**config.mk**
```make
export PLATFORM = ihp-sg13g2
export DESIGN_NAME = lcd_frame_reader
export DESIGN_NICKNAME = d
export VERILOG_FILES = /design/src/rtl/lcd_frame_reader.sv
export SDC_FILE = /design/constraint.sdc
export NUM_CORES = 1
export LEC_CHECK = 0
export CORE_ASPECT_RATIO = 1.1
export CORE_UTILIZATION = 25
export CTS_BUF_LIST = sg13g2_buf_2
export DETAILED_ROUTE_END_ITERATION = 6
export DONT_BUFFER_PORTS = 1
export GPL_TIMING_DRIVEN = 1
export PLACE_DENSITY_LB_ADDON = 0.15
export SYNTH_ARGS = -nofsm -noshare
export SYNTH_HDL_FRONTEND = slang
export SYNTH_SLANG_ARGS = --single-unit
```
**constraint.sdc**
```tcl
create_clock -name clk_lcd -period 1.2 [get_ports clk_lcd]
set_input_delay 0.06 -clock clk_lcd [delete_from_list [all_inputs] [get_ports clk_lcd]]
set_output_delay 0.06 -clock clk_lcd [all_outputs]
set_load 0.02 [all_outputs]
```
**src/rtl/lcd_frame_reader.sv**
```systemverilog
// lcd_frame_reader: burst prefetch of 96-bit frame words from SDRAM
// into a first-word-fall-through FIFO feeding the LCD pixel driver.
module lcd_frame_reader #(
    parameter int BASE_ADDR   = 0,
    parameter int FRAME_WORDS = 32640,
    parameter int ADDR_W      = 24,
    parameter int FIFO_DEPTH  = 8,
    parameter int BURST       = 4
) (
    input  logic                          clk_lcd,
    input  logic                          lcd_rst_n,
    input  logic                          sdr_addr_set,
    input  logic                          lcd_rden,
    output logic [95:0]                   lcd_data,
    output logic                          mem_rd_req,
    output logic [ADDR_W-1:0]             mem_rd_addr,
    input  logic                          mem_rd_ack,
    input  logic                          mem_rd_valid,
    input  logic [95:0]                   mem_rd_data,
    output logic [$clog2(FIFO_DEPTH):0]   fifo_level,
    output logic                          frame_done,
    output logic                          underflow,
    output logic                          proto_err
);

    localparam int PTR_W = $clog2(FIFO_DEPTH);
    localparam int LVL_W = PTR_W + 1;
    localparam int WL_W  = $clog2(FRAME_WORDS + 1);

    localparam logic [LVL_W-1:0]  BURST_L = LVL_W'(BURST);
    localparam logic [LVL_W-1:0]  ONE_L   = LVL_W'(1);
    localparam logic [LVL_W:0]    DEPTH_X = (LVL_W + 1)'(FIFO_DEPTH);
    localparam logic [WL_W-1:0]   FRAME_L = WL_W'(FRAME_WORDS);
    localparam logic [WL_W-1:0]   BURST_W = WL_W'(BURST);
    localparam logic [ADDR_W-1:0] BASE_L  = ADDR_W'(BASE_ADDR);
    localparam logic [ADDR_W-1:0] BURST_A = ADDR_W'(BURST);

    typedef enum logic [1:0] {
        IDLE,
        REQ,
        WAIT,
        DRAIN
    } state_t;

    state_t            state;
    logic [WL_W-1:0]   words_left;
    logic [LVL_W-1:0]  outstanding;
    logic [95:0]       mem [FIFO_DEPTH];
    logic [PTR_W-1:0]  rd_ptr;
    logic [PTR_W-1:0]  wr_ptr;
    logic [LVL_W:0]    free;
    logic              push;
    logic              pop;
    logic              stray;
    logic              last_beat;

    // Credit: room left once every acked beat has landed.
    always_comb begin
        free      = DEPTH_X - {1'b0, fifo_level} - {1'b0, outstanding};
        push      = (state == WAIT) && mem_rd_valid && !sdr_addr_set;
        pop       = lcd_rden && (fifo_level != '0) && !sdr_addr_set;
        stray     = mem_rd_valid && (outstanding == '0)
                    && ((state == IDLE) || (state == REQ));
        last_beat = mem_rd_valid && (outstanding == ONE_L);
        lcd_data  = (fifo_level != '0) ? mem[rd_ptr] : '0;
    end

    // Request sequencer: issue bursts, track beats, rewind on restart.
    always_ff @(posedge clk_lcd or negedge lcd_rst_n) begin
        if (!lcd_rst_n) begin
            state       <= IDLE;
            mem_rd_req  <= 1'b0;
            mem_rd_addr <= BASE_L;
            words_left  <= FRAME_L;
            outstanding <= '0;
            frame_done  <= 1'b0;
        end else begin
            if (sdr_addr_set) begin
                mem_rd_addr <= BASE_L;
                words_left  <= FRAME_L;
                frame_done  <= 1'b0;
            end
            unique case (state)
                IDLE: begin
                    if (!sdr_addr_set) begin
                        if (words_left == '0) begin
                            frame_done <= 1'b1;
                        end else if (free >= {1'b0, BURST_L}) begin
                            state      <= REQ;
                            mem_rd_req <= 1'b1;
                        end
                    end
                end
                REQ: begin
                    if (mem_rd_ack) begin
                        mem_rd_req  <= 1'b0;
                        outstanding <= BURST_L;
                        if (sdr_addr_set) begin
                            state <= DRAIN;
                        end else begin
                            state       <= WAIT;
                            mem_rd_addr <= mem_rd_addr + BURST_A;
                            words_left  <= words_left - BURST_W;
                            frame_done  <= (words_left == BURST_W);
                        end
                    end else if (sdr_addr_set) begin
                        mem_rd_req <= 1'b0;
                        state      <= IDLE;
                    end
                end
                WAIT, DRAIN: begin
                    if (mem_rd_valid) begin
                        outstanding <= outstanding - ONE_L;
                    end
                    if (last_beat) begin
                        state <= IDLE;
                    end else if (sdr_addr_set) begin
                        state <= DRAIN;
                    end
                end
            endcase
        end
    end

    // FIFO pointers, occupancy and sticky error flags.
    always_ff @(posedge clk_lcd or negedge lcd_rst_n) begin
        if (!lcd_rst_n) begin
            rd_ptr     <= '0;
            wr_ptr     <= '0;
            fifo_level <= '0;
            underflow  <= 1'b0;
            proto_err  <= 1'b0;
        end else begin
            if (sdr_addr_set) begin
                rd_ptr     <= '0;
                wr_ptr     <= '0;
                fifo_level <= '0;
            end else begin
                if (push) begin
                    wr_ptr <= wr_ptr + PTR_W'(1);
                end
                if (pop) begin
                    rd_ptr <= rd_ptr + PTR_W'(1);
                end
                unique case ({push, pop})
                    2'b10:   fifo_level <= fifo_level + ONE_L;
                    2'b01:   fifo_level <= fifo_level - ONE_L;
                    default: fifo_level <= fifo_level;
                endcase
                if (lcd_rden && (fifo_level == '0)) begin
                    underflow <= 1'b1;
                end
            end
            if (stray) begin
                proto_err <= 1'b1;
            end
        end
    end

    // FIFO storage; contents are masked by the level, so no reset.
    always_ff @(posedge clk_lcd) begin
        if (push) begin
            mem[wr_ptr] <= mem_rd_data;
        end
    end

endmodule

```
==> summary.txt, run 1 <==
Global routing
  • Total gr overflow: 0
  • Initial antenna violation count: 1
  • Total GRT Usage: 5.91%
  • Vias in the first global route: 26600
  • Global-route wire length before repair: 216 mm
  • Pin count of the biggest net entering global routing: 63

Floorplan
  • Ports: 230
  • Die area: 320000 sq um
  • Well tap count: 0
  • Core Area: 279000 sq um
  • Initial core utilization: 25.2%
  • Die height: 592 microns
  • Rows: 146
  • Die X: 541 microns

STA
  • Final Setup Violations: 910
  • Slew headroom: 81.6%
  • Pins over their fanout limit: 1
  • Minimum clock period: 2040 ps
  • RSZ-0062 raised after global routing: true
  • Maximum clock rate: 490 MHz
  • Skew final: 42.7 ps
  • Worst-Margin Slew: 461 ps
  • Final Worst Setup Slack: -842 ps
  • Setup TNS: -179000 ps
  • Hold WS: 218 ps
  • Max-slew violations: 0
  • Crit share post-route: 170%
  • Hold violation total from the final report: 0

Synthesis
  • Synth Flop Type: dfrbpq_1
  • Seq cells post-synth: 827
  • Syn Std Cell Area: 70400 sq um
  • Distinct cells, synth: 36
  • Post-synthesis sequential area ratio: 57.5%
  • Synth area leader: dfrbpq_1
  • Most frequent cell after synthesis: dfrbpq_1
  • Syn_area_per_cell: 26.7 sq um
  • Yosys warns: 1
  • Share of the synthesized area in the top cell type: 57.5%
  • Synth area leaders: dfrbpq_1, mux2_1, mux4_1
  • Commonest cells in the netlist: dfrbpq_1, mux2_1, mux4_1, buf_1, nand2_1
  • Gate Count Post-Synth: 2633

Clock tree
  • Num CTS Buffers: 263
  • Worst-path clk slew: 60 ps
  • TritonCTS clock tree: built
  • Htree depth: 5
  • Clk Tree Root Cell: buf_2
  • Clock sinks: 827
  • Clock latency on the worst-skew pair: 890 ps
  • Max clock buf depth: 4

Setup path
  • CP peak stage delay: 260 ps
  • Worst path slowest cell: dfrbpq_2
  • CP max FO: 5
  • CP Class: flop to primary output
  • Worst path top cell family by delay: buffers and inverters
  • Crit-path cells: buf_8 > buf_16 > buf_4 > buf_16 > mux4_1 > nand2b_1 > a21oi_2 > buf_8
  • Required @ worst endpoint: 1140 ps
  • Buf+Inv Stages, Crit Path: 5
  • CP Launch Type: flop
  • CP arrival: 1980 ps
  • CP Capture Type: primary output

Cells and area
  • Final core occ: 35.2%
  • N_diodes: 0
  • Layout area overhead: 39.6%
  • Fin nets: 4439
  • Share of cells above drive strength 1: 23.5%

Placed design
  • Final Wtd Congestion: 0.484
  • Post-DP HPWL: 104 mm
  • IO Port Bufs: 0
  • Worst slack, placed: -280 ps

Routing
  • Detailed Route WL: 148 mm
  • Via density: 5.31
  • DR pass1 iterations: 4
  • # DRC: 0
  • DR WL/cell: 33.6 microns
  • Post-DRT Antenna Nets: 0
  • Via count: 23500
  • DRT iter0 DRCs: 587

Run
  • Max Cap Violations: 0

Power
  • Power per Cell Area: 704 nW/um^2
  • Leakage: 12200 nW
  • Max VDD drop: 0.0114 V

Worst hold path
  • Hold Crit Class: input pin to flop

Run status
  • Status: finished, violations left
  • Failing checks: fanout limit, setup timing
## placed cells by master (no fill, tap or decap), types with 2 or more instances in the layout
master,count
a21oi_1,15
a21oi_2,94
a221oi_1,2
a22oi_1,2
and2_1,6
and3_1,2
and4_1,3
buf_1,172
buf_16,222
buf_2,326
buf_4,15
buf_8,256
dfrbpq_1,790
dfrbpq_2,37
dlygate4sd3_1,259
inv_1,73
inv_2,9
mux2_1,771
mux4_1,192
nand2_1,56
nand2_2,60
nand2b_1,99
nand3_1,19
nand3b_1,4
nand4_1,12
nor2_1,49
nor2_2,7
nor2b_1,10
nor3_1,4
nor3_2,6
nor4_2,5
o21ai_1,17
or2_1,2
or3_1,7
tiehi,768
xnor2_1,14
xor2_1,25
## cell type report
type	count	area [sq um]
fillers	17100	181000
inverters	13	70.8
flip-flops and latches	827	40600
clock inverters	70	403
clock buffers	273	2480
repair buffers	977	22300
tie cells	768	5570
multi-input cells	1487	26900
## cell families (layout without fill, tap and decap cells)
kind of cell,after synthesis,count (layout),synth area share (%)
simple gates,354,354,4.36
flops,827,827,57.5
compound gates,131,131,1.71
buf+inv,318,1333,5.33
mux,963,963,30.3
other cells,1,768,0.0103
xor+xnor,39,39,0.804
## per-layer routing
metal   track usage [%]  wire, microns
Metal5                0             14
Metal4                0            167
Metal3             10.5          71100
Metal2             13.3          77200
## state kept, by name (all words and copies together) (netlist names)
| signal | cells |
|---|---|
| fifo_level | 4 |
| frame_done | 1 |
| mem | 768 |
| mem_rd_addr | 24 |
| mem_rd_req | 1 |
| outstanding | 4 |
| proto_err | 1 |
| rd_ptr | 3 |
| state | 2 |
| underflow | 1 |
| words_left | 15 |
| wr_ptr | 3 |
## repair_timing
action                                 CTS  global route
setup buffers                          126           101
hold buffers                           200            59
setup endpoints to repair              903           938
endpoints found under the hold margin  886           357
resized for setup                      596           246
pin swaps                               88            94
## path summary, 6_finish.rpt
kind / slack, ps / depth (start not counted) / end / startpoint
max in group asynchronous: 100 / 6 / mem_rd_addr[21]$_DFF_PN0_ / lcd_rst_n
worst min-delay path: 220 / 3 / mem[1][10]$_DFFE_PP_ / mem_rd_data[10]
worst max-delay path: -840 / 8 / lcd_data[85] / rd_ptr[2]$_DFFE_PN0P_
worst min register to register: 270 / 2 / words_left[0]$_DFFE_PN0P_ / words_left[0]$_DFFE_PN0P_
worst max register to register: -240 / 13 / mem[3][77]$_DFFE_PP_ / state[0]$_DFFE_PN0P_
min in group asynchronous: 490 / 4 / outstanding[1]$_DFFE_PN0P_ / lcd_rst_n
## worst register-to-register path: stages (launching register included)
cell,delay (ps)
dfrbpq_2,200
buf_8,80
buf_8,70
nor2_2,80
nand2_2,80
buf_2,90
buf_1,70
nor3_2,80
buf_2,110
buf_8,90
buf_16,90
buf_2,90
buf_8,70
mux2_1,150
## power by group
group / total (mW) / internal (mW) / switching [mW]
Clock: 12.2 / 4.64 / 7.54
Sequential: 42.4 / 41.3 / 1.11
Combinational: 14.6 / 8.61 / 6.01
## stage by stage
stage / area (sq um) / instances / power [mW]
after floorplan: 76500 / 3400 / 49.9
after global placement: 80800 / 3601 / 54.5
after detailed placement: 80800 / 3601 / 54.5
after CTS: 94400 / 4266 / 68.9
after global routing: 98300 / 4415 / 72.4
final: 98300 / 4415 / 69.2
Note: power is estimated with default switching activity, not from simulation.
==> run 2, diff against run 1 <==
--- a/config.mk
+++ b/config.mk
@@ -6,6 +6,7 @@
 export NUM_CORES = 1
 export LEC_CHECK = 0
 export CORE_ASPECT_RATIO = 1.1
+export CORE_MARGIN = 18
 export CORE_UTILIZATION = 25
 export CTS_BUF_LIST = sg13g2_buf_2
 export DETAILED_ROUTE_END_ITERATION = 6
@@ -15,3 +16,4 @@
 export SYNTH_ARGS = -nofsm -noshare
 export SYNTH_HDL_FRONTEND = slang
 export SYNTH_SLANG_ARGS = --single-unit
+export TNS_END_PERCENT = 1
==> run 2 against run 1 <==
  * The flow still finishes with violations (fanout limit, setup timing)
  * Combinational power down 3%
  * Count of clock-buffer cells in the layout did not move
  * Setup slack gained 23 ps
  * Via count fell by 1.3%
  * Sequential share of layout area rose by 2.8 points
  * Clock power barely moved
  * Wire length shrank 0.69%
  * First-iteration DRC count increased by 0.51%
==> summary.txt, run 2 (synthesized netlist as in run 1, its figures left out) <==
Floorplan
  • Initial core utilization: 25.1% (-0.17 points)
  • Core Area: 281000 sq um (+0.69%)
  • Ports: 230 (unchanged)
  • Rows: 147 (+0.68%)
  • Well tap count: 0 (unchanged)
  • Die area: 321000 sq um (+0.35%)
  • Die X: 542 microns (+0.18%)
  • Die height: 593 microns (+0.17%)

Routing
  • Via count: 23100 (-1.3%)
  • Wire length on Metal3: 68.9 mm (-3.1%)
  • Metal4 wirelength from detailed routing: 390 microns (+130%)
  • DRT iter0 DRCs: 590 (+0.51%)
  • DR pass1 iterations: 5 (+1)
  • Via density: 5.40 (+1.7%)
  • Detailed Route WL: 147 mm (-0.69%)
  • Metal2 wire length: 78.2 mm (+1.2%)
  • DR WL/cell: 34.4 microns (+2.3%)
  • Post-DRT Antenna Nets: 0 (unchanged)
  • # DRC: 0 (unchanged)

STA
  • RSZ-0062 raised after global routing: true
  • Minimum clock period: 2020 ps (-22.7 ps)
  • Skew final: 35.5 ps (-7.18 ps)
  • Hold WS: 245 ps (+27.1 ps)
  • Hold violation total from the final report: 0 (unchanged)
  • Slew headroom: 81.3% (-0.33 points)
  • Final Worst Setup Slack: -819 ps (+22.7 ps)
  • Crit share post-route: 168% (-1.9 points)
  • Maximum clock rate: 495 MHz (+1.1%)
  • Max-slew violations: 0 (unchanged)
  • Final Setup Violations: 891 (-2.1%)
  • Worst-Margin Slew: 469 ps (+8.23 ps)
  • Pins over their fanout limit: 1 (unchanged)

Setup path
  • Buf+Inv Stages, Crit Path: 5 (unchanged)
  • CP Class: flop to primary output
  • CP Launch Type: flop
  • Worst reg2reg path depth: 8 (-5)
  • Worst path top cell family by delay: buffers and inverters
  • CP peak stage delay: 220 ps (-40 ps)
  • Required @ worst endpoint: 1140 ps (about the same)
  • Worst path slowest cell: dfrbpq_2
  • Crit path depth: 8 (unchanged)
  • CP most frequent cell: buf_8
  • CP max FO: 7 (+2)
  • CP arrival: 1960 ps (-20 ps)
  • CP Capture Type: primary output
  • Critical Path Start: rd_ptr[2]$_DFFE_PN0P_
  • Crit-path cells: buf_8 > buf_16 > buf_8 > buf_8 > mux4_1 > nand2_1 > a21oi_2 > buf_8
  • Reg-to-Reg Start: state[1]$_DFFE_PN0P_

Placed design
  • Placed cells: 3595 (-0.17%)
  • IO Port Bufs: 0 (unchanged)
  • Final Wtd Congestion: 0.484 (-0.12%)
  • Post-DP HPWL: 105 mm (+1.3%)

Run
  • Max Cap Violations: 0 (unchanged)

Cells and area
  • Fin nets: 4283 (-3.5%)
  • Most common cell after layout, fill and taps aside: dfrbpq_1
  • Commonest non-fill, non-tap cells in the layout: dfrbpq_1, mux2_1, tiehi, buf_2, dlygate4sd3_1
  • Max reg flops: 768 (unchanged)
  • Layout area overhead: 30.8%
  • Share of cells above drive strength 1: 20.7% (-2.8 points)
  • Top Registers: mem (768), mem_rd_addr (24), words_left (15)
  • Non-Filler Instances: 4284 (-3.0%)
  • Most flop-heavy register: mem

Power
  • Reg power frac: 61.6% (+0.4 points)
  • Sw Pwr: 14.7 mW (about the same)
  • Power share of the clock group: 18.0% (+0.4 points)
  • Comb pwr share: 20.4% (-0.7 points)
  • Leakage: 12500 nW (+2.5%)
  • Max VDD drop: 0.0106 V (-7.1%)
  • Internal power: 54.1 mW (-0.83%)
  • Power per Cell Area: 746 nW/um^2 (+6.1%)
  • Sw Ratio: 21.3% (+0.14 points)

Global routing
  • Global-route wire length before repair: 213 mm (-1.4%)
  • Total gr overflow: 0 (unchanged)
  • Initial antenna violation count: 2 (+1)
  • Pin count of the biggest net entering global routing: 63 (unchanged)
  • Total GRT Usage: 5.84% (-0.071 points)
  • Vias in the first global route: 26300 (-1.3%)

Clock tree
  • TritonCTS clock tree: built
  • Num CTS Buffers: 264 (+0.38%)
  • Clock sinks: 827 (unchanged)
  • Clk Tree Root Cell: buf_2
  • Max clock buf depth: 4 (unchanged)
  • Htree depth: 5 (unchanged)
  • Clock latency on the worst-skew pair: 900 ps (about the same)
  • Worst-path clk slew: 50 ps (about the same)

Run status
  • Failing checks: fanout limit, setup timing
  • Status: finished, violations left

Worst hold path
  • Hold Crit Class: input pin to async pin
-- run 2: cell types whose count changed in the layout (fill, tap and decap cells not counted), sizes merged --
cell         previous run  this run
antennanp               0         1
buf                   991       809
dlygate4sd3           259       284
inv                    83       108
-- run 2: path summary, 6_finish.rpt --
check / to / slack, ps
worst min register to register: words_left[0]$_DFFE_PN0P_ / 280
worst min-delay path: words_left[2]$_DFF_PN0_ / 240
worst max register to register: mem[1][11]$_DFFE_PP_ / -200
max in group asynchronous: underflow$_DFFE_PN0P_ / 100
min in group clk_lcd: mem[4][23]$_DFFE_PP_ / 250
worst max-delay path: lcd_data[15] / -820
-- run 2: repair_timing --
action	in CTS	in global routing
setup buffers	9	5
endpoints found under the setup margin	906	920
resized for setup	375	57
hold buffers	201	83
pin swaps	47	17
hold endpoints to repair	886	571
-- run 2: worst reg2reg max path, stage by stage (launching register included) --
cell and delay (ps):
dfrbpq_2 210, nand2_2 60, nor2_2 80, nand2_2 130
nor4_2 210, buf_4 190, buf_8 110, buf_8 100
mux2_1 160
-- run 2: per-layer routing --
layer / global-route usage, % / up-vias / part of all wire, %
Metal3: 10.1 / 42 / 47
Metal2: 13.6 / 10400 / 53
Metal4: 0 / 4 / 0.26
Metal1: - / 12700 / -
Metal5: 0 / - / 0.012
-- run 2: power by group through the flow --
stage / sequential (mW) / clock [mW] / combinational [mW]
final: 42.3 / 12.4 / 14.1
after CTS: 42.3 / 12.7 / 13.9
after global routing: 42.5 / 14.2 / 15.3
after detailed placement: 42.9 / 0 / 11.8
after global placement: 43.0 / 0 / 11.8
after floorplan: 42.5 / 0 / 7.46
-- run 2: layout make-up --
class | instances | area, sq um
Sequential cell | 827 | 40600
Inverter | 13 | 70.8
Fill cell | 17700 | 189000
Tie cell | 768 | 5570
Multi-Input combinational cell | 1487 | 26800
Timing Repair Buffer | 820 | 16100
Clock buffer | 273 | 2480
Antenna cell | 1 | 5.44
Clock inverter | 95 | 541
-- run 2: metrics by stage --
| stage | setup slack [ps] | cell area (sq um) | power [mW] | TNS [ps] | utilization, % |
|---|---|---|---|---|---|
| 2_1_floorplan | -97.8 | 76000 | 49.9 | -14390 | - |
| 3_3_place_gp | -363 | 80900 | 54.8 | -145520 | 28.8 |
| 3_5_place_dp | -603 | 80900 | 54.8 | -136110 | 28.8 |
| 4_1_cts | -1090 | 90000 | 68.9 | -239600 | 32.1 |
| 5_1_grt | -1250 | 92100 | 71.9 | -339940 | 32.8 |
| 6_report | -819 | 92100 | 68.7 | -307860 | 32.8 |
==> run 3, diff against run 2 <==
--- a/config.mk
+++ b/config.mk
@@ -12,8 +12,9 @@
 export DETAILED_ROUTE_END_ITERATION = 6
 export DONT_BUFFER_PORTS = 1
 export GPL_TIMING_DRIVEN = 1
+export HOLD_SLACK_MARGIN = 0.08
 export PLACE_DENSITY_LB_ADDON = 0.15
 export SYNTH_ARGS = -nofsm -noshare
 export SYNTH_HDL_FRONTEND = slang
 export SYNTH_SLANG_ARGS = --single-unit
-export TNS_END_PERCENT = 1
+export TNS_END_PERCENT = 100
==> run 3 against run 2 <==
  * The flow still finishes with violations (fanout limit, setup timing)
  * Clock skew grew 32 ps
  * Count of clock-buffer cells in the layout grew 4
  * Critical path depth is 1 lower
  * Sequential share of layout area is 2.6 points lower
  * Flip-flop and latch count unchanged
  * Global-route usage increased by 0.17 points
  * Final cell count up 4.1%
  * Critical path type unchanged
  * Highest routed layer is now Metal4
==> summary.txt, run 3 (synthesized netlist as in run 1, its figures left out) <==
Power
  • Max VDD drop: 0.0115 V (+8.3%)
  • Leakage: 12300 nW (-1.6%)
  • Power per Cell Area: 715 nW/um^2 (-4.2%)

STA
  • Slew headroom: 81.1% (-0.15 points)
  • Hold WS: 273 ps (+28.1 ps)
  • Maximum clock rate: 492 MHz (-0.63%)
  • Worst-Margin Slew: 473 ps (+3.65 ps)
  • Crit share post-route: 169% (+1.1 points)
  • Minimum clock period: 2030 ps (+12.9 ps)
  • Final Worst Setup Slack: -832 ps (-12.9 ps)
  • Max-slew violations: 0 (unchanged)
  • Final Setup Violations: 927 (+4.0%)
  • Hold violation total from the final report: 0 (unchanged)
  • Skew final: 67.8 ps (+32.2 ps)
  • Pins over their fanout limit: 1 (unchanged)
  • RSZ-0062 raised after global routing: true

Floorplan
  • Core Area: 281000 sq um (unchanged)
  • Rows: 147 (unchanged)
  • Die height: 593 microns (unchanged)
  • Die X: 542 microns (unchanged)
  • Die area: 321000 sq um (unchanged)
  • Initial core utilization: 25.1% (unchanged)
  • Well tap count: 0 (unchanged)
  • Ports: 230 (unchanged)

Cells and area
  • N_diodes: 0 (-1)
  • Max reg flops: 768 (unchanged)
  • Fin nets: 4484 (+4.7%)
  • Share of cells above drive strength 1: 22.2% (+1.4 points)
  • Most flop-heavy register: mem
  • Most common cell after layout, fill and taps aside: dfrbpq_1
  • Layout area overhead: 39.0%
  • Non-Filler Instances: 4459 (+4.1%)
  • Commonest non-fill, non-tap cells in the layout: dfrbpq_1, mux2_1, tiehi, buf_2, dlygate4sd3_1
  • Final core occ: 34.9% (+2.1 points)
  • Top Registers: mem (768), mem_rd_addr (24), words_left (15)

Clock tree
  • Clock sinks: 827 (unchanged)
  • Htree depth: 5 (unchanged)
  • Worst-path clk slew: 50 ps (about the same)
  • Max clock buf depth: 4 (unchanged)
  • Num CTS Buffers: 268 (+1.5%)
  • Clk Tree Root Cell: buf_2
  • Clock latency on the worst-skew pair: 910 ps (about the same)
  • TritonCTS clock tree: built

Routing
  • DRT iter0 DRCs: 673 (+14%)
  • DR WL/cell: 34.0 microns (-1.1%)
  • Post-DRT Antenna Nets: 0 (unchanged)
  • Via count: 23900 (+3.2%)
  • # DRC: 0 (unchanged)
  • Via density: 5.36 (-0.81%)
  • Detailed Route WL: 152 mm (+2.9%)
  • DR pass1 iterations: 4 (-1)

Global routing
  • Total gr overflow: 0 (unchanged)
  • Total GRT Usage: 6.01% (+0.17 points)
  • Vias in the first global route: 27000 (+2.8%)
  • Global-route wire length before repair: 219 mm (+2.9%)
  • Pin count of the biggest net entering global routing: 63 (unchanged)
  • Initial antenna violation count: 1 (-1)

Setup path
  • CP Launch Type: flop
  • Crit path depth: 7 (-1)
  • Crit-path cells: buf_16 > buf_8 > buf_4 > mux4_1 > nand2b_1 > a21oi_1 > buf_4
  • CP Class: flop to primary output
  • CP peak stage delay: 230 ps (about the same)
  • CP Capture Type: primary output
  • Required @ worst endpoint: 1140 ps (about the same)
  • Worst path slowest cell: dfrbpq_2
  • Worst reg2reg path depth: 12 (+4)
  • Buf+Inv Stages, Crit Path: 4 (-1)
  • CP most frequent cell: buf_4
  • CP max FO: 7 (unchanged)
  • CP arrival: 1970 ps (about the same)
  • Worst path top cell family by delay: buffers and inverters

Run status
  • Status: finished, violations left
  • Failing checks: fanout limit, setup timing

Placed design
  • Placed cells: 3601 (+0.17%)
  • Final Wtd Congestion: 0.483 (-0.10%)
  • Post-DP HPWL: 106 mm (+0.12%)
  • Worst slack, placed: -297 ps (+306 ps)
  • IO Port Bufs: 0 (unchanged)

Worst hold path
  • Hold Crit Class: flop to flop
  • Hold Path Depth: 2

Run
  • Max Cap Violations: 0 (unchanged)
==> run 3: metal layers <==
| metal | vias up | routed length (microns) | track usage (%) |
|---|---|---|---|
| Metal1 | 13100 | - | - |
| Metal2 | 10700 | 79200 | 13.7 |
| Metal3 | 83 | 72100 | 10.6 |
| Metal4 | 0 | 592 | 0 |
| Metal5 | - | 0 | 0 |
==> run 3: path summary, 6_finish.rpt <==
check                                           from                        end  slack, ps
setup / recovery               rd_ptr[2]$_DFFE_PN0P_               lcd_data[25]       -830
hold / removal             words_left[0]$_DFFE_PN0P_  words_left[0]$_DFFE_PN0P_        270
setup reg to reg                state[1]$_DFFE_PN0P_        mem[7][6]$_DFFE_PP_       -240
hold reg to reg            words_left[0]$_DFFE_PN0P_  words_left[0]$_DFFE_PN0P_        270
max in group asynchronous                  lcd_rst_n   mem_rd_addr[5]$_DFF_PN0_        -70
min in group asynchronous                  lcd_rst_n      wr_ptr[2]$_DFFE_PN0P_        410
==> run 3: metrics by stage <==
| stage | power, mW | setup TNS (ps) | instance area, sq um |
|---|---|---|---|
| final | 70.0 | -189680 | 97900 |
| after global routing | 73.1 | -342310 | 97900 |
| after CTS | 69.6 | -188990 | 94500 |
| after detailed placement | 54.9 | -106500 | 80600 |
| after global placement | 54.9 | -126650 | 80600 |
| after floorplan | 49.9 | -12700 | 76500 |
==> run 3: where the power goes <==
part	internal, mW	switching, mW	total (mW)
Combinational	9.04	6.21	15.3
Sequential	41.3	1.11	42.4
Clock	4.71	7.65	12.4
==> run 3: timing repair <==
action | CTS | global route
hold buffers | 284 | 43
endpoints found under the setup margin | 919 | 931
pin swaps | 59 | 58
resized for setup | 547 | 201
hold endpoints to repair | 886 | 347
setup buffers | 104 | 81
==> run 3: layout make-up <==
class                           instances  area, sq um
Fill cell                           17400       183000
Sequential cell                       827        40600
Multi-Input combinational cell       1487        26800
Timing Repair Buffer                 1017        21900
Tie cell                              768         5570
Clock buffer                          277         2510
Clock inverter                         70          406
Inverter                               13         70.8
==> run 3: tightest hold or removal path: cells and delay by family (launching register included) <==
| kind | cells | cell delay [ps] |
|---|---|---|
| DFF | 1 | 170 |
| buffers and inverters | 1 | 40 |
| and+or+nand+nor | 1 | 30 |
